This design was run with a modified .lib file in place of the original IHP SG13G2 PDK's. Gate delays, capacitances and power were changed (see the excerpt below), so these are not the results of the original IHP SG13G2. The PDK's .lef, .gds and wire RC files are unchanged.

## config.mk

```make
export PLATFORM = ihp-sg13g2
export DESIGN_NAME = tug_score_keeper
export DESIGN_NICKNAME = d
export VERILOG_FILES = /design/src/rtl/tug_score_keeper.sv
export SDC_FILE = /design/constraint.sdc
export NUM_CORES = 1
export LEC_CHECK = 0
export BUFFER_PORTS_ARGS = -buffer_cell sg13g2_buf_2
export CELL_PAD_IN_SITES_DETAIL_PLACEMENT = 1
export CELL_PAD_IN_SITES_GLOBAL_PLACEMENT = 1
export CORE_UTILIZATION = 35
export CTS_CLUSTER_DIAMETER = 80
export DETAILED_ROUTE_END_ITERATION = 10
export LIB_FILES = /design/modified/sg13g2_stdcell_typ_1p20V_25C.lib
export MAX_ROUTING_LAYER = Metal4
export PLACE_DENSITY = 0.71
export SETUP_SLACK_MARGIN = 0.02
export SLEW_MARGIN = 20
export SYNTH_ARGS = -nofsm -noshare
export SYNTH_HDL_FRONTEND = slang
export SYNTH_SLANG_ARGS = --single-unit
```

## constraint.sdc

```tcl
create_clock -name clk -period 1.6 [get_ports clk]
set_input_delay 0.32 -clock clk [delete_from_list [all_inputs] [get_ports clk]]
set_output_delay 0.32 -clock clk [all_outputs]
set_load 0.02 [all_outputs]
```

## src/rtl/tug_score_keeper.sv

```systemverilog
// Tug-of-war match scorekeeper: round win decode, per-player 0-7 scores, result hold with restart pulse.
// Optional SCORE_WINNER_LETTER_EN: the winner's digit shows a letter once the match is over.
module tug_score_keeper #(
    parameter int HOLD_CYCLES = 4,
    parameter int WIN_SCORE   = 7
) (
    input  logic       clk,
    input  logic       reset,
    input  logic       L,
    input  logic       R,
    input  logic       NL,
    input  logic       NR,
    output logic       roundReset,
    output logic       freeze,
    output logic       matchOver,
    output logic [2:0] leftScore,
    output logic [2:0] rightScore,
    output logic [6:0] hexL,
    output logic [6:0] hexR
);
    localparam int             CW   = $clog2(HOLD_CYCLES);
    localparam logic [CW-1:0]  LAST = CW'(HOLD_CYCLES - 1);
    localparam logic [CW-1:0]  PRE  = CW'(HOLD_CYCLES - 2);
    localparam logic [2:0]     WIN  = 3'(WIN_SCORE);

    typedef enum logic [1:0] {PLAY, HOLD, OVER} state_t;

    state_t        state;
    logic [CW-1:0] cnt;
    logic          leftWin, rightWin;

    assign leftWin  = L & ~R & NL;
    assign rightWin = R & ~L & NR;

    always_ff @(posedge clk or posedge reset) begin
        if (reset) begin
            state      <= PLAY;
            cnt        <= '0;
            roundReset <= 1'b0;
            freeze     <= 1'b0;
            matchOver  <= 1'b0;
            leftScore  <= 3'd0;
            rightScore <= 3'd0;
        end else begin
            case (state)
                PLAY: begin
                    if (leftWin || rightWin) begin
                        freeze <= 1'b1;
                        cnt    <= '0;
                        if (leftWin) leftScore  <= leftScore + 3'd1;
                        else         rightScore <= rightScore + 3'd1;
                        if ((leftWin  && leftScore  + 3'd1 == WIN) ||
                            (rightWin && rightScore + 3'd1 == WIN)) begin
                            state     <= OVER;
                            matchOver <= 1'b1;
                        end else begin
                            state <= HOLD;
                        end
                    end
                end
                HOLD: begin
                    if (cnt == LAST) begin
                        state      <= PLAY;
                        freeze     <= 1'b0;
                        roundReset <= 1'b0;
                        cnt        <= '0;
                    end else begin
                        cnt        <= cnt + 1'b1;
                        // Pulse lands on the final hold cycle so the playfield resets with the return to PLAY.
                        roundReset <= (cnt == PRE);
                    end
                end
                OVER: ;
                default: state <= PLAY;
            endcase
        end
    end

    function automatic logic [6:0] seg(input logic [2:0] v);
        case (v)
            3'd0: seg = 7'b1000000;
            3'd1: seg = 7'b1111001;
            3'd2: seg = 7'b0100100;
            3'd3: seg = 7'b0110000;
            3'd4: seg = 7'b0011001;
            3'd5: seg = 7'b0010010;
            3'd6: seg = 7'b0000010;
            default: seg = 7'b1111000;
        endcase
    endfunction

    always_comb begin
        hexL = seg(leftScore);
        hexR = seg(rightScore);
`ifdef SCORE_WINNER_LETTER_EN
        if (state == OVER) begin
            if (leftScore == WIN) hexL = 7'b1000111;
            else                  hexR = 7'b0101111;
        end
`endif
    end
endmodule

```

## ihp-sg13g2_excerpts/config.mk

```make
# Some lines of ihp-sg13g2/config.mk
# The design's config.mk overrides what is set with ?=.
export DONT_USE_CELLS += \
sg13g2_lgcp_1 \
sg13g2_sighold \
sg13g2_slgcp_1 \
sg13g2_dfrbp_2
export CORE_MARGIN ?= 17.5
export PLACE_DENSITY ?= 0.65
export MIN_ROUTING_LAYER    ?= Metal2
export MAX_ROUTING_LAYER    ?= Metal5
```

## ihp-sg13g2_excerpts/tech.lef

```lef
# Some lines of ihp-sg13g2/lef/sg13g2_tech.lef
LAYER Metal2
  TYPE ROUTING ;
  DIRECTION VERTICAL ;
  PITCH 0.48 ;
  WIDTH 0.20 ;
END Metal2
LAYER Metal3
  TYPE ROUTING ;
  DIRECTION HORIZONTAL ;
  PITCH 0.42 ;
  WIDTH 0.20 ;
END Metal3
LAYER Metal4
  TYPE ROUTING ;
  DIRECTION VERTICAL ;
  PITCH 0.48 ;
  WIDTH 0.20 ;
END Metal4
LAYER Metal5
  TYPE ROUTING ;
  DIRECTION HORIZONTAL ;
  PITCH 0.42 ;
  WIDTH 0.20 ;
END Metal5
# Some lines of ihp-sg13g2/lef/sg13g2_stdcell.lef
SITE CoreSite
  CLASS CORE ;
  SIZE 0.48 BY 3.78 ;
END CoreSite
```

## ihp-sg13g2_excerpts/setRC.tcl

```tcl
# Some lines of ihp-sg13g2/setRC.tcl
# kohm/um and pF/um, for estimates until the routed wires are extracted.
set_layer_rc -layer Metal2 -resistance 2.53519E-03 -capacitance 1.69121E-04
set_layer_rc -layer Metal3 -resistance 1.54329E-03 -capacitance 1.82832E-04
set_layer_rc -layer Metal4 -resistance 6.31424E-04 -capacitance 1.66454E-04
set_layer_rc -layer Metal5 -resistance 6.84051E-04 -capacitance 8.57431E-05
set_wire_rc -signal -resistance 2.07259E-03 -capacitance 1.73072E-04
set_wire_rc -clock -resistance 2.48603E-03 -capacitance 1.44812E-04
```

## ihp-sg13g2_excerpts/modified/cells.lib

```liberty
/* modified .lib (not the original values) */
/* Excerpt of the modified library that the flow read. Cells: for some kinds of gate, the type with
   the most instances after synthesis of run 1. It also covers part of the worst setup path after
   synthesis of run 1. Delay tables are given for some arcs of that path, cut to the rows and
   columns near its slews and loads. The other tables are samples, cut to their first index points.
   Everything else is left out. */
/* /design/modified/sg13g2_stdcell_typ_1p20V_25C.lib (modified) */
library (sg13g2_stdcell_typ_1p20V_25C) {
  delay_model : table_lookup;
  capacitive_load_unit (1,pf);
  leakage_power_unit : "1pW";
  time_unit : "1ns";
  voltage_unit : "1V";
  nom_voltage : 1.2;
  power_lut_template (POWER_7x7ds1) {
    variable_1 : input_transition_time;
    variable_2 : total_output_net_capacitance;
  }
  lu_table_template (TIMING_DELAY_7x7ds1) {
    variable_1 : input_net_transition;
    variable_2 : total_output_net_capacitance;
  }
  power_lut_template (passive_POWER_7x1ds1) {
    variable_1 : input_transition_time;
  }
  cell (sg13g2_a21oi_1) {
    area : 9.072;
    cell_leakage_power : 175.15;
    pin (Y) {
      direction : "output";
      function : "!((A1*A2)+B1)";
      timing () {
        related_pin : "A1";
        timing_sense : negative_unate;
        timing_type : combinational;
        cell_rise (TIMING_DELAY_7x7ds1) {
          index_1 ("0.174, 0.3294");
          index_2 ("0.001, 0.0234");
          values ( \
            "0.134442, 0.369601", \
            "0.161574, 0.444197" \
          );
        }
      }
    }
    pin (A1) {
      direction : "input";
      capacitance : 0.00298378;
      rise_capacitance : 0.00295606;
      fall_capacitance : 0.0030115;
    }
    pin (A2) {
      direction : "input";
      capacitance : 0.003019;
      rise_capacitance : 0.00306486;
      fall_capacitance : 0.00297313;
    }
    pin (B1) {
      direction : "input";
      capacitance : 0.00284951;
      rise_capacitance : 0.00291931;
      fall_capacitance : 0.00277971;
    }
  }
  cell (sg13g2_and2_1) {
    area : 9.072;
    cell_leakage_power : 202.287;
    pin (X) {
      direction : "output";
      function : "(A*B)";
      timing () {
        related_pin : "A";
        timing_sense : positive_unate;
        timing_type : combinational;
        cell_rise (TIMING_DELAY_7x7ds1) {
          index_1 ("0.0186, 0.0966");
          index_2 ("0.001, 0.0234");
          values ( \
            "0.0901646, 0.183712", \
            "0.133943, 0.228813" \
          );
        }
      }
    }
    pin (A) {
      direction : "input";
      capacitance : 0.00223745;
      rise_capacitance : 0.00223905;
      fall_capacitance : 0.00223585;
    }
    pin (B) {
      direction : "input";
      capacitance : 0.00223179;
      rise_capacitance : 0.00227876;
      fall_capacitance : 0.00218481;
    }
  }
  cell (sg13g2_buf_1) {
    area : 7.2576;
    cell_leakage_power : 165.475;
    pin (X) {
      direction : "output";
      function : "A";
    }
    pin (A) {
      direction : "input";
      capacitance : 0.00205968;
      rise_capacitance : 0.00208638;
      fall_capacitance : 0.00203299;
    }
  }
  cell (sg13g2_buf_8) {
    area : 23.5872;
    pin (X) {
      direction : "output";
      function : "A";
      timing () {
        related_pin : "A";
        timing_sense : positive_unate;
        timing_type : combinational;
        cell_fall (TIMING_DELAY_7x7ds1) {
          index_1 ("0.0966, 0.174, 0.3294");
          index_2 ("0.001, 0.1872, 0.312");
          values ( \
            "0.139275, 0.232062, 0.281793", \
            "0.173662, 0.269457, 0.319209", \
            "0.223337, 0.325926, 0.375761" \
          );
        }
      }
    }
    pin (A) {
      direction : "input";
      capacitance : 0.00779486;
      rise_capacitance : 0.00792505;
      fall_capacitance : 0.00766468;
    }
  }
  cell (sg13g2_dfrbpq_1) {
    area : 48.9888;
    cell_leakage_power : 857.667;
    pin (Q) {
      direction : "output";
      function : "IQ";
      timing () {
        related_pin : "CLK";
        timing_sense : non_unate;
        timing_type : rising_edge;
        cell_fall (TIMING_DELAY_7x7ds1) {
          index_1 ("0.0186, 0.0966");
          index_2 ("0.0234, 0.039");
          values ( \
            "0.363865, 0.424092", \
            "0.429524, 0.489989" \
          );
        }
      }
    }
    pin (CLK) {
      direction : "input";
      capacitance : 0.00246502;
      rise_capacitance : 0.00264272;
      fall_capacitance : 0.00225769;
      internal_power () {
        rise_power (passive_POWER_7x1ds1) {
          index_1 ("0.0186, 0.0966, 0.174");
          values ( \
            "0.0079537, 0.00767556, 0.00769457" \
          );
        }
      }
    }
    pin (D) {
      direction : "input";
      capacitance : 0.00126346;
      rise_capacitance : 0.00125448;
      fall_capacitance : 0.00127245;
    }
    pin (RESET_B) {
      direction : "input";
      capacitance : 0.00452713;
      rise_capacitance : 0.00453597;
      fall_capacitance : 0.00451976;
    }
    ff (IQ,IQN) {
      clear : "RESET_B'";
      clocked_on : "CLK";
      next_state : "D";
    }
  }
  cell (sg13g2_inv_1) {
    area : 5.4432;
    cell_leakage_power : 103.955;
    pin (Y) {
      direction : "output";
      function : "!(A)";
      timing () {
        related_pin : "A";
        timing_sense : negative_unate;
        timing_type : combinational;
        cell_rise (TIMING_DELAY_7x7ds1) {
          index_1 ("0.0186, 0.0966");
          index_2 ("0.001, 0.0234");
          values ( \
            "0.0283793, 0.117158", \
            "0.0549701, 0.175783" \
          );
        }
      }
    }
    pin (A) {
      direction : "input";
      capacitance : 0.00252336;
      rise_capacitance : 0.0025689;
      fall_capacitance : 0.00247782;
    }
  }
  cell (sg13g2_mux2_2) {
    area : 19.9584;
    cell_leakage_power : 358.779;
    pin (X) {
      direction : "output";
      function : "(!S*A0)+(S*A1)";
      timing () {
        related_pin : "A0";
        timing_sense : positive_unate;
        timing_type : combinational;
        cell_rise (TIMING_DELAY_7x7ds1) {
          index_1 ("0.0186, 0.0966, 0.174");
          index_2 ("0.001, 0.0468, 0.078");
          values ( \
            "0.128716, 0.2399, 0.303123", \
            "0.182595, 0.294418, 0.357537", \
            "0.221737, 0.335908, 0.399007" \
          );
        }
      }
    }
    pin (A0) {
      direction : "input";
      capacitance : 0.00268892;
      rise_capacitance : 0.0027272;
      fall_capacitance : 0.00265062;
    }
    pin (A1) {
      direction : "input";
      capacitance : 0.00278901;
      rise_capacitance : 0.00282743;
      fall_capacitance : 0.00275059;
    }
    pin (S) {
      direction : "input";
      capacitance : 0.00489091;
      rise_capacitance : 0.00493594;
      fall_capacitance : 0.00484588;
    }
  }
  cell (sg13g2_nand2_1) {
    area : 7.2576;
    cell_leakage_power : 82.0581;
    pin (Y) {
      direction : "output";
      function : "!(A*B)";
      internal_power () {
        related_pin : "B";
        rise_power (POWER_7x7ds1) {
          index_1 ("0.0186, 0.0966, 0.174");
          index_2 ("0.001, 0.0234, 0.039");
          values ( \
            "0.00132352, 0.00142363, 0.00140688", \
            "0.00122002, 0.00133127, 0.00133479", \
            "0.00129895, 0.00128942, 0.0013146" \
          );
        }
      }
    }
    pin (A) {
      direction : "input";
      capacitance : 0.00291479;
      rise_capacitance : 0.00295692;
      fall_capacitance : 0.00287266;
    }
    pin (B) {
      direction : "input";
      capacitance : 0.0030079;
      rise_capacitance : 0.00312699;
      fall_capacitance : 0.0028888;
    }
  }
  cell (sg13g2_nand2b_1) {
    area : 9.072;
    pin (Y) {
      direction : "output";
      function : "!(!A_N*B)";
      timing () {
        related_pin : "A_N";
        timing_sense : positive_unate;
        timing_type : combinational;
        cell_rise (TIMING_DELAY_7x7ds1) {
          index_1 ("0.0966, 0.174, 0.3294, 0.6408");
          index_2 ("0.001, 0.0234");
          values ( \
            "0.158066, 0.280247", \
            "0.196979, 0.320278", \
            "0.251809, 0.379252", \
            "0.325894, 0.464805" \
          );
        }
      }
    }
    pin (A_N) {
      direction : "input";
      capacitance : 0.0022646;
      rise_capacitance : 0.00229482;
      fall_capacitance : 0.00223438;
    }
    pin (B) {
      direction : "input";
      capacitance : 0.00305562;
      rise_capacitance : 0.00317515;
      fall_capacitance : 0.00293611;
    }
  }
  cell (sg13g2_nor2b_1) {
    area : 9.072;
    cell_leakage_power : 157.612;
    pin (Y) {
      direction : "output";
      function : "!(A+!B_N)";
      timing () {
        related_pin : "A";
        timing_sense : negative_unate;
        timing_type : combinational;
        cell_rise (TIMING_DELAY_7x7ds1) {
          index_1 ("0.0186, 0.0966, 0.174");
          index_2 ("0.001, 0.0234");
          values ( \
            "0.0604006, 0.28743", \
            "0.0996145, 0.347746", \
            "0.120754, 0.404931" \
          );
        }
      }
    }
    pin (A) {
      direction : "input";
      capacitance : 0.00236802;
      rise_capacitance : 0.00242788;
      fall_capacitance : 0.00230816;
    }
    pin (B_N) {
      direction : "input";
      capacitance : 0.0018354;
      rise_capacitance : 0.00185987;
      fall_capacitance : 0.00181095;
    }
  }
  cell (sg13g2_o21ai_1) {
    area : 9.072;
    cell_leakage_power : 202.624;
    pin (Y) {
      direction : "output";
      function : "!((A1+A2)*B1)";
      timing () {
        related_pin : "A1";
        timing_sense : negative_unate;
        timing_type : combinational;
        cell_rise (TIMING_DELAY_7x7ds1) {
          index_1 ("0.0186, 0.0966, 0.174");
          index_2 ("0.001, 0.0234, 0.039");
          values ( \
            "0.0915729, 0.306369, 0.453448", \
            "0.130627, 0.350764, 0.498231", \
            "0.156021, 0.388758, 0.536765" \
          );
        }
      }
    }
    pin (A1) {
      direction : "input";
      capacitance : 0.0032704;
      rise_capacitance : 0.00336025;
      fall_capacitance : 0.00318055;
    }
    pin (A2) {
      direction : "input";
      capacitance : 0.00324038;
      rise_capacitance : 0.00342171;
      fall_capacitance : 0.00305905;
    }
    pin (B1) {
      direction : "input";
      capacitance : 0.00311334;
      rise_capacitance : 0.00320063;
      fall_capacitance : 0.00302605;
    }
  }
  cell (sg13g2_or3_2) {
    area : 14.5152;
    cell_leakage_power : 216.389;
    pin (X) {
      direction : "output";
      function : "(A+B+C)";
      timing () {
        related_pin : "A";
        timing_sense : positive_unate;
        timing_type : combinational;
        cell_rise (TIMING_DELAY_7x7ds1) {
          index_1 ("0.0186, 0.0966, 0.174");
          index_2 ("0.001, 0.0468");
          values ( \
            "0.0908518, 0.180714", \
            "0.144259, 0.234983", \
            "0.182523, 0.275721" \
          );
        }
      }
    }
    pin (A) {
      direction : "input";
      capacitance : 0.0026374;
      rise_capacitance : 0.00264586;
      fall_capacitance : 0.00262894;
    }
    pin (B) {
      direction : "input";
      capacitance : 0.00257197;
      rise_capacitance : 0.00260746;
      fall_capacitance : 0.00253648;
    }
    pin (C) {
      direction : "input";
      capacitance : 0.00244464;
      rise_capacitance : 0.0025449;
      fall_capacitance : 0.00234439;
    }
  }
  cell (sg13g2_xnor2_1) {
    area : 14.5152;
    cell_leakage_power : 196.715;
    pin (Y) {
      direction : "output";
      function : "!(A^B)";
      timing () {
        related_pin : "A";
        timing_sense : non_unate;
        timing_type : combinational;
        cell_rise (TIMING_DELAY_7x7ds1) {
          index_1 ("0.0186, 0.0966");
          index_2 ("0.001, 0.0234, 0.039");
          values ( \
            "0.0549401, 0.188279, 0.27911", \
            "0.0827572, 0.220769, 0.311968" \
          );
        }
      }
      internal_power () {
        related_pin : "B";
        rise_power (POWER_7x7ds1) {
          index_1 ("0.0186, 0.0966, 0.174");
          index_2 ("0.001, 0.0234");
          values ( \
            "0.00572736, 0.00570355", \
            "0.00548458, 0.00559809", \
            "0.0054886, 0.00560812" \
          );
        }
      }
    }
    pin (A) {
      direction : "input";
      capacitance : 0.00393525;
      rise_capacitance : 0.00395849;
      fall_capacitance : 0.00391202;
    }
    pin (B) {
      direction : "input";
      capacitance : 0.00356182;
      rise_capacitance : 0.00357673;
      fall_capacitance : 0.00354691;
    }
  }
}
```

(results with the modified .lib)
# Yosys cells after proc, flatten, opt, wreduce, memory -nomap -nowiden
# Cells that the tools add are included.
[word_totals]
word_cells = 65
ff_bits = 13
[classes]
n_eq_ne = 20
addsub = 3
reduce_logical = 14
bitwise = 8
mux = 13
[op_table]
columns = ["cell", "count"]
rows = [
  ["7-bit case mux with 7 select lines", 2],
  ["3-bit == test, second input constant", 8],
  ["3-bit AND reduction", 5],
  ["3-bit by 2-bit == test with 1-bit output, second input constant", 4],
  ["2-bit two-way mux", 5],
  ["3-bit by 1-bit adder with 3-bit output, second input constant", 2],
  ["2-bit == test, second input constant", 3],
  ["3-bit by 1-bit == test with 1-bit output, second input constant", 2],
  ["3-bit logical NOT", 2],
  ["2-bit case mux with 3 select lines", 1],
  ["1-bit bitwise AND", 4],
  ["2-bit inequality test, second input constant", 2],
  ["1-bit NOT", 4],
  ["2-bit case mux with 2 select lines", 1],
  ["1-bit two-way mux", 3],
  ["2-bit by 1-bit adder with 2-bit output, second input constant", 1],
  ["2-bit by 1-bit == test with 1-bit output, second input constant", 1],
  ["1-bit logical AND", 2],
  ["2-bit logical NOT", 1],
  ["1-bit logical OR", 2],
  ["1-bit case mux with 2 select lines", 1],
  ["2-bit AND reduction", 1],
  ["2-bit nonzero test", 1],
]

# Longest topological paths before layout
# Gate-level depths: netlist of run 1.
[depth]
word_depth = 8
mapped_depth = 5

# Least setup slack after synthesis of run 1
# No wires, ideal clock.
[synth_path]
path_type = "register to output"
start = "register leftScore[0]"
end = "output port hexL[3]"
stages_incl_launch_ff = 5
path_slack_ns = -0.175
arrival_time_ns = 1.455
required_time_ns = 1.280
cell_sequence = "dfrbpq_1 -> buf_8 -> nand2b_1 -> a21oi_1 -> nand2b_1"
[synth_via]
elab_chain_len = 2
[synth_rtl]
columns = ["item", "line_no", "rtl"]
rows = [
  ["from (decl)", "16", "output logic [2:0] leftScore,"],
  ["from (signal assigned)", "50", "if (leftWin) leftScore <= leftScore + 3'd1;"],
  ["3-bit == test, or another cell as far along", "80", "case (v)"],
  ["7-bit case mux with 7 select lines (*)", "80", ""],
  ["to (decl)", "18", "output logic [6:0] hexL,"],
]
# Mark *: on every way between the ends. The rest lies on a longest branch, timed or not.

# Worst setup path in the final report of run 1
# Same ends and word-level chain as after synthesis.

# Use of the excerpt's cells after synthesis of run 1
[synth_cells_by_type]
columns = ["cell", "count", "area_um2"]
rows = [
  ["dfrbpq_1", 13, 636.9],
  ["nand2_1", 11, 79.8],
  ["nand2b_1", 7, 63.5],
  ["nor2b_1", 6, 54.4],
  ["xnor2_1", 5, 72.6],
  ["a21oi_1", 5, 45.4],
  ["o21ai_1", 5, 45.4],
  ["inv_1", 3, 16.3],
  ["and2_1", 2, 18.1],
  ["buf_1", 2, 14.5],
  ["buf_8", 1, 23.6],
  ["mux2_2", 1, 20.0],
  ["or3_2", 1, 14.5],
  ["types not in the excerpt (10)", 23, 266.7],
  ["total", 85, 1371.7],
]

# Worst setup path after synthesis of run 1, arc by arc
# No wires, ideal clock.
[synth_path_start]
path_type = "register to output"
launch_clk_at_ns = 0.0000
[synth_arcs]
columns = ["cell", "arc", "edge_in_out", "input_transition_ns", "fanout", "output_load_pF", "cell_delay_ns", "t_out_ns"]
rows = [
  ["dfrbpq_1", "CLK to Q", "rise to fall", 0.0000, 2, 0.0277, 0.3647, 0.3647],
  ["buf_8", "A to X", "fall to fall", 0.1590, 9, 0.0264, 0.1800, 0.5446],
  ["nand2b_1", "A_N to Y", "fall to fall", 0.0430, 3, 0.0082, 0.1921, 0.7367],
  ["a21oi_1", "A1 to Y", "fall to rise", 0.1787, 2, 0.0223, 0.3602, 1.0969],
  ["nand2b_1", "A_N to Y", "rise to rise", 0.3254, 1, 0.0200, 0.3584, 1.4554],
]
[synth_capture]
arrival_time_ns = 1.4554
required_time_ns = 1.2800
path_slack_ns = -0.1754

(results with the modified .lib)
==> out/qor.txt, run 1 <==
worst vdd ir: 4.923 mV
drc violations: 0
final count of hold timing violations: 0
failing checks: negative setup slack
I/O pins: 29
Leak Pwr: 191.6 nW
total number of vias: 792
WL/cell: 25.87 um
Fmax: 0.5542 GHz
initial antenna violation count: 0
# hold bufs at CTS: 0
fill count: 269
CTS tree: done
synthesized area: 1372 um^2
Multi-input gate area: 716.7 um^2
TritonCTS Buffers: 3
GPL Wtd Cong: 0.6645
port buffer count: 28
DRT iter0 DRCs: 33
delay of the slowest cell on the worst path: 0.41 ns
DRT Pass-1 Iters: 4
final hold slack: 0.5352 ns
fin crit share: 1.128
Max Slew Vio Count: 0
share of cells above drive strength 1: 0.4476
sequential area share after synthesis: 0.4643
hpwl dp: 2306 um
R2R cell count: 6
Row Count: 16
Syn Nets: 91
number of global-route vias before repair: 845
worst setup margin: -0.2043 ns
reg2reg start: leftScore[0]
Worst path slowest cell: dfrbpq_2
wirelength, routed: 3700 um
HP Class: flip-flop to flip-flop
Skew-Pair Late Insertion Delay: 0.24 ns
status: finished with violations
H-tree depth: 1
largest net degree at the start of global routing: 9
Sequential Area: 647.7 um^2
CTS Root Cell: buf_2
hold_sp: matchOver
CP Cell Sequence: buf_1, nand2b_2, a21oi_2, nand2b_1, buf_2
Die ar.: 9526 um^2
die width: 97.60 um
CP arrival: 1.48 ns
final setup vio count: 12
startpoint types: flip-flop
Slew headroom: 0.8533
max cap viols: 0
PD cells: 823.5 nW/um^2
Worst Tran Pin Value: 0.3679 ns
Unique masters post-synth: 23
Post-Syn Area per Cell: 16.14 um^2
Hold Path Stages: 1
min cycle time layout: 1.804 ns
Mapped Cells: 85
Starting Density: 0.3663
first-pass GRT wire length: 5443 um
Sink Count: 13
Well Taps: 0
Layout area overhead: 49.60%
number of vias per cell: 5.538
Worst setup EP type: output pin
Ys Warns: 1
Tot GR Track Use: 0.07310
CP Max Fanout: 5
Area after DPL: 1671 um^2
Worst Setup SP: leftScore[0]
Die Y: 97.60 um
max-fanout violation count: 0
grt ovf: 0
WP data required: 1.28 ns
Final Power: 1.690 mW
TNS Setup: -0.8367 ns
Finished Cell Area: 2052 um^2
clock-pin slew on the worst setup and hold paths: 0.09 ns
synthesized flop and latch total: 13
nets: 150
RSZ-0062 raised after global routing: yes
Worst Path Class, Setup: flip-flop to output pin
clk buf depth: 2
number of diodes: 0
DRT antenna net count: 0
core area: 3745 um^2
Clock Skew: 0.006677 ns
## state kept, by name (all words and copies together) (netlist names)
| name | count |
|---|---|
| roundReset | 1 |
| cnt | 2 |
| state | 2 |
| leftScore | 3 |
| matchOver | 1 |
| freeze | 1 |
| rightScore | 3 |
## placed cells by master (no fill, tap or decap), drive strengths merged, types with 5 or more instances in the layout
cell and n:
nand2b 7, nor2b 7, nand2 11, dfrbpq 13, a21oi 5, buf 61
o21ai 5, xnor2 5
## through the flow
| stage | std cells | setup slack (ns) | utilization |
|---|---|---|---|
| 6_report | 143 | -0.2043 | 0.5480 |
| 5_1_grt | 143 | -0.2736 | 0.5480 |
| 4_1_cts | 139 | -0.1300 | 0.4985 |
| 3_5_place_dp | 121 | 0.0007970 | 0.4462 |
| 3_3_place_gp | 121 | 0.07465 | 0.4462 |
| 2_1_floorplan | 85 | 0.01246 | - |
## path summary, 6_finish.rpt
kind	end	slack, ns
max	hexL[3]	-0.20
min	matchOver	0.54
max reg2reg	state[1]	-0.03
min reg2reg	matchOver	0.54
max in group asynchronous	leftScore[1]	0.75
min in group asynchronous	rightScore[0]	0.64
## where the power goes
group / internal [mW] / switching [mW] / total (mW)
Combinational: 0.461 / 0.586 / 1.05
Sequential: 0.463 / 0.0944 / 0.558
Clock: 0.0240 / 0.0610 / 0.0852
## metal layers
metal   vias up  global-route usage  wire [um]  part of all wire
Metal1      404                   -          -                 -
Metal2      378              0.1504       2286              0.62
Metal3       10             0.06996       1357              0.37
Metal4        0                   0         55             0.015
Metal5        -                   -          0                 0
## layout make-up
cell class                 count  share of cell area
clock inverter                 1            0.002653
inverter                       3            0.008842
timing repair buffer          58              0.3103
multi-input combinational     65              0.3492
sequential                    13              0.3156
clock buffer                   3             0.01326
## worst max-delay path: cells and delay by family, from the launching register on
kind / cells / cell delay (ns)
buffers and inverters: 2 / 0.35
DFF: 1 / 0.41
AOI/OAI and AO/OA: 1 / 0.16
and+or+nand+nor: 2 / 0.33
## Yosys cell counts, drive strengths merged
cell | n | share of area
nor2b | 7 | 0.049
a21o | 4 | 0.037
inv | 3 | 0.012
mux2 | 2 | 0.028
nand2 | 11 | 0.058
nor3 | 1 | 0.0066
a21oi | 5 | 0.033
dfrbpq | 13 | 0.46
xor2 | 4 | 0.042
buf | 4 | 0.038
nand3 | 4 | 0.026
nand3b | 2 | 0.019
and2 | 2 | 0.013
or3 | 2 | 0.020
nor2 | 4 | 0.021
xnor2 | 5 | 0.053
o21ai | 5 | 0.033
nand2b | 7 | 0.046
## kinds of logic (layout without fill, tap and decap cells)
group | after synthesis | count (layout) | synth area share
xor+xnor | 9 | 9 | 0.09524
mux | 2 | 2 | 0.02778
buf+inv | 7 | 65 | 0.05026
compound gates | 14 | 14 | 0.1032
flops | 13 | 13 | 0.4643
simple gates | 40 | 40 | 0.2593
## timing repair
action / 4_1_cts / 5_1_grt
setup buffers: 14 / 6
resized for setup: 16 / 20
pin swaps: 6 / 6
setup endpoints to repair: 13 / 20
Note: power is estimated with default switching activity, not from simulation.
==> run 2, diff against run 1 <==
BUFFER_PORTS_ARGS = not set   (was -buffer_cell sg13g2_buf_2)
DONT_BUFFER_PORTS = 1   (was not set)
PLACE_DENSITY = 0.62   (was 0.71)
(results with the modified .lib)
==> out/qor.txt, run 2 (same netlist as run 1, synthesis figures left out) <==
status: finished with violations
failing checks: negative setup slack
CP arrival: 1.37 ns (-0.11 ns)
hold_sp: L
Worst setup EP type: output pin
top flop regs: leftScore (3), rightScore (3)
first-pass GRT wire length: 4413 um (-19%)
Worst Hold End: leftScore[0]
hpwl dp: 2175 um (-5.7%)
total number of vias: 657 (-17%)
share of cells above drive strength 1: 0.3306 (-0.1170)
DRT antenna net count: 0 (unchanged)
port buffer count: 0 (-100%)
RSZ-0062 raised after global routing: yes
max cap viols: 0 (unchanged)
Max Slew Vio Count: 0 (unchanged)
Row Count: 16 (unchanged)
Fmax: 0.5916 GHz (+6.7%)
fin cells: 121 (-15%)
H-tree depth: 1 (unchanged)
Slew headroom: 0.8969 (+0.04364)
number of global-route vias before repair: 738 (-13%)
Worst Tran Pin Value: 0.2585 ns (-0.1094 ns)
Sequential Area: 647.7 um^2 (unchanged)
I/O pins: 29 (unchanged)
commonest non-fill, non-tap cells in the layout: 19 x buf_1, 18 x buf_2, 9 x nand2_1
final setup vio count: 5 (-7)
max-fanout violation count: 0 (unchanged)
Sink Count: 13 (unchanged)
fill count: 268 (-0.37%)
drc violations: 0 (unchanged)
RR Endpoint: state[1]
Skew-Pair Late Insertion Delay: 0.24 ns (about the same)
DRT Pass-1 Iters: 4 (unchanged)
Tot GR Track Use: 0.06024 (-0.01286)
# hold bufs at CTS: 0 (unchanged)
Placed Cells incl. Taps: 104 (-14%)
TritonCTS Buffers: 3 (unchanged)
Layout area overhead: 25.93%
core area: 3745 um^2 (unchanged)
CP Max Fanout: 3 (-2)
fin crit share: 1.057 (-0.07121)
Multi-input gate area: 709.4 um^2 (-1.0%)
Starting Density: 0.3663 (unchanged)
Die ar.: 9526 um^2 (unchanged)
Leak Pwr: 232.8 nW (+21%)
HP Class: input port to flip-flop
WP data required: 1.28 ns (about the same)
DP Worst Slack: 0.1040 ns (+0.1032 ns)
Die Y: 97.60 um (unchanged)
initial antenna violation count: 0 (unchanged)
number of vias per cell: 5.430 (-2.0%)
clk buf depth: 2 (unchanged)
grt ovf: 0 (unchanged)
Hold Path Stages: 3 (+2)
R2R Setup Slk: 0.03 ns (+0.06 ns)
R2R cell count: 6 (unchanged)
Final Util: 0.4612 (-0.08673)
min cycle time layout: 1.690 ns (-0.1139 ns)
reg2reg start: leftScore[0]
most common cell after layout, fill and taps aside: buf_1
GPL Wtd Cong: 0.6364 (-4.2%)
number of diodes: 0 (unchanged)
largest net degree at the start of global routing: 9 (unchanged)
final count of hold timing violations: 0 (unchanged)
die width: 97.60 um (unchanged)
clock-pin slew on the worst setup and hold paths: 0.09 ns (about the same)
CTS tree: done
WL/cell: 23.21 um (-10%)
nets: 128 (-15%)
wirelength, routed: 2808 um (-24%)
DRT iter0 DRCs: 28 (-15%)
Well Taps: 0 (unchanged)
worst vdd ir: 4.231 mV (-14%)
Worst Path Class, Setup: flip-flop to output pin
worst setup margin: -0.09040 ns (+0.1139 ns)
startpoint types: flip-flop
PD cells: 841.7 nW/um^2 (+2.2%)
CTS Root Cell: buf_2
Clock Skew: 0.007242 ns (+0.0005643 ns)
[run 2: changes by cell type in the layout (fill, tap and decap cells not counted), moves of 2 or more]
cell / before / now
buf_2: 32 / 18
nand2b_2: 3 / 1
nand2b_1: 4 / 6
buf_8: 10 / 2
[run 2: layout make-up]
cell class | instances | area share
timing repair buffer | 36 | 0.1859
sequential | 13 | 0.3750
clock buffer | 3 | 0.01576
clock inverter | 1 | 0.003151
multi-input combinational | 65 | 0.4107
inverter | 3 | 0.009454
[run 2: stage by stage]
step                area, um^2  hold slack (ns)  power, mW  setup TNS [ns]
floorplan                 1381           0.4839      1.069               0
global placement          1511           0.5315      1.248               0
detailed placement        1511           0.5488      1.265               0
CTS                       1658           0.4199      1.420         -0.1924
global route              1727           0.4272      1.571          -1.254
finish                    1727           0.4179      1.454         -0.1766
[run 2: worst max path at each step]
stage                 startpoint       to
floorplan           leftScore[0]  hexL[3]
global placement    leftScore[2]  hexL[3]
detailed placement             R   cnt[0]
CTS                 leftScore[2]  hexL[3]
global route        leftScore[2]  hexL[3]
finish              leftScore[0]  hexL[3]
[run 2: repair_timing]
action / in CTS / in global routing
gates resized for setup: 16 / 8
setup buffers: 9 / 4
pin swaps: 5 / 1
setup endpoints to repair: 11 / 14
[run 2: report_power, final]
group          switching (mW)  total [mW]  internal, mW
Clock                  0.0608      0.0850        0.0240
Combinational           0.478       0.803         0.325
Sequential              0.102       0.565         0.463
Total                   0.642        1.45         0.812
[run 2: worst max-delay path, stage by stage (launching register included)]
cell and delay (ns):
dfrbpq_2 0.38, nand2b_2 0.25, a21oi_2 0.15, nand2b_1 0.17, buf_2 0.19
[run 2: per-layer routing]
layer	vias up	global-route usage	wire length, um
Metal1	361	-	-
Metal2	294	0.1131	1562
Metal3	2	0.06568	1234
Metal4	0	0	11
Metal5	-	-	0
==> run 3, diff against run 2 <==
--- a/config.mk
+++ b/config.mk
@@ -10,4 +10,5 @@
 export CORE_UTILIZATION = 35
 export CTS_CLUSTER_DIAMETER = 80
+export CTS_CLUSTER_SIZE = 6
 export DETAILED_ROUTE_END_ITERATION = 10
 export DONT_BUFFER_PORTS = 1
==> constraint.sdc (replaced) <==
create_clock -name clk -period 1.9 [get_ports clk]
set_input_delay 0.38 -clock clk [delete_from_list [all_inputs] [get_ports clk]]
set_output_delay 0.38 -clock clk [all_outputs]
set_load 0.05 [all_outputs]
(results with the modified .lib)
==> out/qor.txt, run 3 (same netlist as run 1, synthesis figures left out) <==
R2R Setup Slk: 0.31 ns (+0.28 ns)
reg2reg start: state[0]
RSZ-0062 raised after global routing: yes
wirelength, routed: 2796 um (-0.43%)
RR Endpoint: rightScore[2]
largest net degree at the start of global routing: 9 (unchanged)
WP data required: 1.52 ns (+0.24 ns)
Final Util: 0.4826 (+0.02132)
TritonCTS Buffers: 3 (unchanged)
min cycle time layout: 1.830 ns
worst vdd ir: 4.117 mV (-2.7%)
Worst Hold End: leftScore[0]
core area: 3745 um^2 (unchanged)
Row Count: 16 (unchanged)
final count of hold timing violations: 0 (unchanged)
CP arrival: 1.45 ns (+0.08 ns)
DRT antenna net count: 0 (unchanged)
DRT iter0 DRCs: 22 (-21%)
# hold bufs at CTS: 0 (unchanged)
CP Max Fanout: 4 (+1)
clk buf depth: 2 (unchanged)
Comb power frac: 0.634 (+0.081)
share of power burned in registers: 0.321 (-0.068)
highest metal used: Metal3
fin crit share: 0.9631
share of total power in the clock network: 0.045 (-0.013)
CTS tree: done
H-tree depth: 1 (unchanged)
Worst Tran Pin Value: 0.4446 ns (+0.1861 ns)
Layout area overhead: 31.75%
Clock Skew: 0.008190 ns (+0.0009482 ns)
Sw Ratio: 0.5233 (+0.08204)
DRT Pass-1 Iters: 2 (-2)
hpwl dp: 2270 um (+4.4%)
Tot GR Track Use: 0.06102 (+0.0007843)
commonest non-fill, non-tap cells in the layout: 17 x buf_1, 11 x nand2_1, 10 x buf_8
Die Y: 97.60 um (unchanged)
max cap viols: 0 (unchanged)
Slew headroom: 0.8227 (-0.07424)
Max Slew Vio Count: 0 (unchanged)
Leak Pwr: 229.3 nW (-1.5%)
Worst setup EP type: output pin
Sink Count: 13 (unchanged)
most common cell after layout, fill and taps aside: buf_1
Metal4 Wirelength: 0 um (-100%)
worst setup margin: 0.07014 ns (+0.1605 ns)
WL Metal2: 1544 um (-1.2%)
CP Cell Sequence: nand2b_2, a21oi_2, nand2b_1, buf_8
final setup vio count: 0 (-5)
number of vias per cell: 5.440 (+0.18%)
Hold Path Stages: 3 (unchanged)
delay of the slowest cell on the worst path: 0.41 ns (+0.03 ns)
I/O pins: 29 (unchanged)
Final Power: 1.613 mW (+11%)
R2R cell count: 4 (-2)
drc violations: 0 (unchanged)
Metal3 wire len: 1251 um (+1.4%)
initial antenna violation count: 0 (unchanged)
CTS Root Cell: buf_2
status: complete, no violations
Starting Density: 0.3663 (unchanged)
share of cells above drive strength 1: 0.3017 (-0.02885)
WL/cell: 24.10 um (+3.9%)
final hold slack: 0.5165 ns (+0.09866 ns)
TNS Setup: 0 ns (+0.1766 ns)
PD cells: 892.6 nW/um^2 (+6.0%)
Worst path slowest cell: dfrbpq_2
max-fanout violation count: 0 (unchanged)
total number of vias: 631 (-4.0%)
grt ovf: 0 (unchanged)
clock-pin slew on the worst setup and hold paths: 0.11 ns (+0.02 ns)
Well Taps: 0 (unchanged)
port buffer count: 0 (unchanged)
startpoint types: flip-flop
number of diodes: 0 (unchanged)
hold_sp: L
top flop regs: leftScore (3), rightScore (3)
internal power: 0.7687 mW (-5.3%)
Sw Pwr: 0.8441 mW (+32%)
die width: 97.60 um (unchanged)
Die ar.: 9526 um^2 (unchanged)
DP Worst Slack: 0.2125 ns (+0.1085 ns)
Fmax: 0.5465 GHz
number of global-route vias before repair: 687 (-6.9%)
Worst Path Class, Setup: flip-flop to output pin
GPL Wtd Cong: 0.6347 (-0.27%)
HP Class: input port to flip-flop
nets: 123 (-3.9%)
Skew-Pair Late Insertion Delay: 0.24 ns (about the same)
first-pass GRT wire length: 4456 um (+0.97%)
==> run 3: cell types whose count changed in the layout (fill, tap and decap cells not counted), moves of 2 or more <==
cell / before / now
nand2b_1: 6 / 4
nor2_1: 1 / 3
nand2_1: 9 / 11
buf_2: 18 / 6
nand2_2: 2 / 0
buf_8: 2 / 10
nand2b_2: 1 / 3
nor2_2: 3 / 1
buf_1: 19 / 17
==> run 3: final cells by class <==
type                            instances  area, um^2
Inverter                                3       16.33
Timing Repair Buffer                   31       401.0
Sequential cell                        13       647.7
Clock inverter                          1       5.443
Multi-Input combinational cell         65       709.4
Fill cell                             261        1938
Clock buffer                            3       27.22
==> run 3: through the flow <==
| stage | instance area [um^2] | std cells |
|---|---|---|
| 2_1_floorplan | 1403 | 85 |
| 3_3_place_gp | 1673 | 103 |
| 3_5_place_dp | 1673 | 103 |
| 4_1_cts | 1722 | 109 |
| 5_1_grt | 1807 | 116 |
| 6_report | 1807 | 116 |
==> run 3: how the worst max path moves through the flow <==
stage                              from       to  slack, ns  cells after the start
after floorplan            leftScore[0]  hexL[3]      -0.26                      4
after global placement     leftScore[0]  hexL[1]       0.27                      3
after detailed placement   leftScore[0]  hexL[1]       0.21                      3
after CTS                 rightScore[1]  hexR[3]       0.02                      4
after global routing       leftScore[2]  hexL[3]      -0.04                      4
final                      leftScore[2]  hexL[3]       0.07                      4
==> run 3: metal layers <==
metal / vias to the layer above / GRT usage
Metal5: - / -
Metal4: 0 / 0
Metal3: 0 / 0.06879
Metal2: 281 / 0.1115
Metal1: 350 / -
==> run 3: repair_timing <==
item	in CTS	in global routing
pin swaps	0	2
setup buffers	2	7
resized for setup	1	10
setup endpoints to repair	2	10
endpoints found under the hold margin	0	0
==> run 3: critical path, delay by kind of cell, from the launching register on <==
family                 cells  cell delay [ns]
buffers and inverters      1             0.18
DFF                        1             0.41
AOI/OAI and AO/OA          1             0.15
and+or+nand+nor            2             0.47
==> run 3: power groups by stage <==
stage	sequential (mW)	combinational, mW	clock, mW
floorplan	0.591	0.615	0
global placement	0.530	0.968	0
detailed placement	0.536	0.977	0
CTS	0.525	0.992	0.0725
global route	0.534	1.10	0.0847
finish	0.517	1.02	0.0729
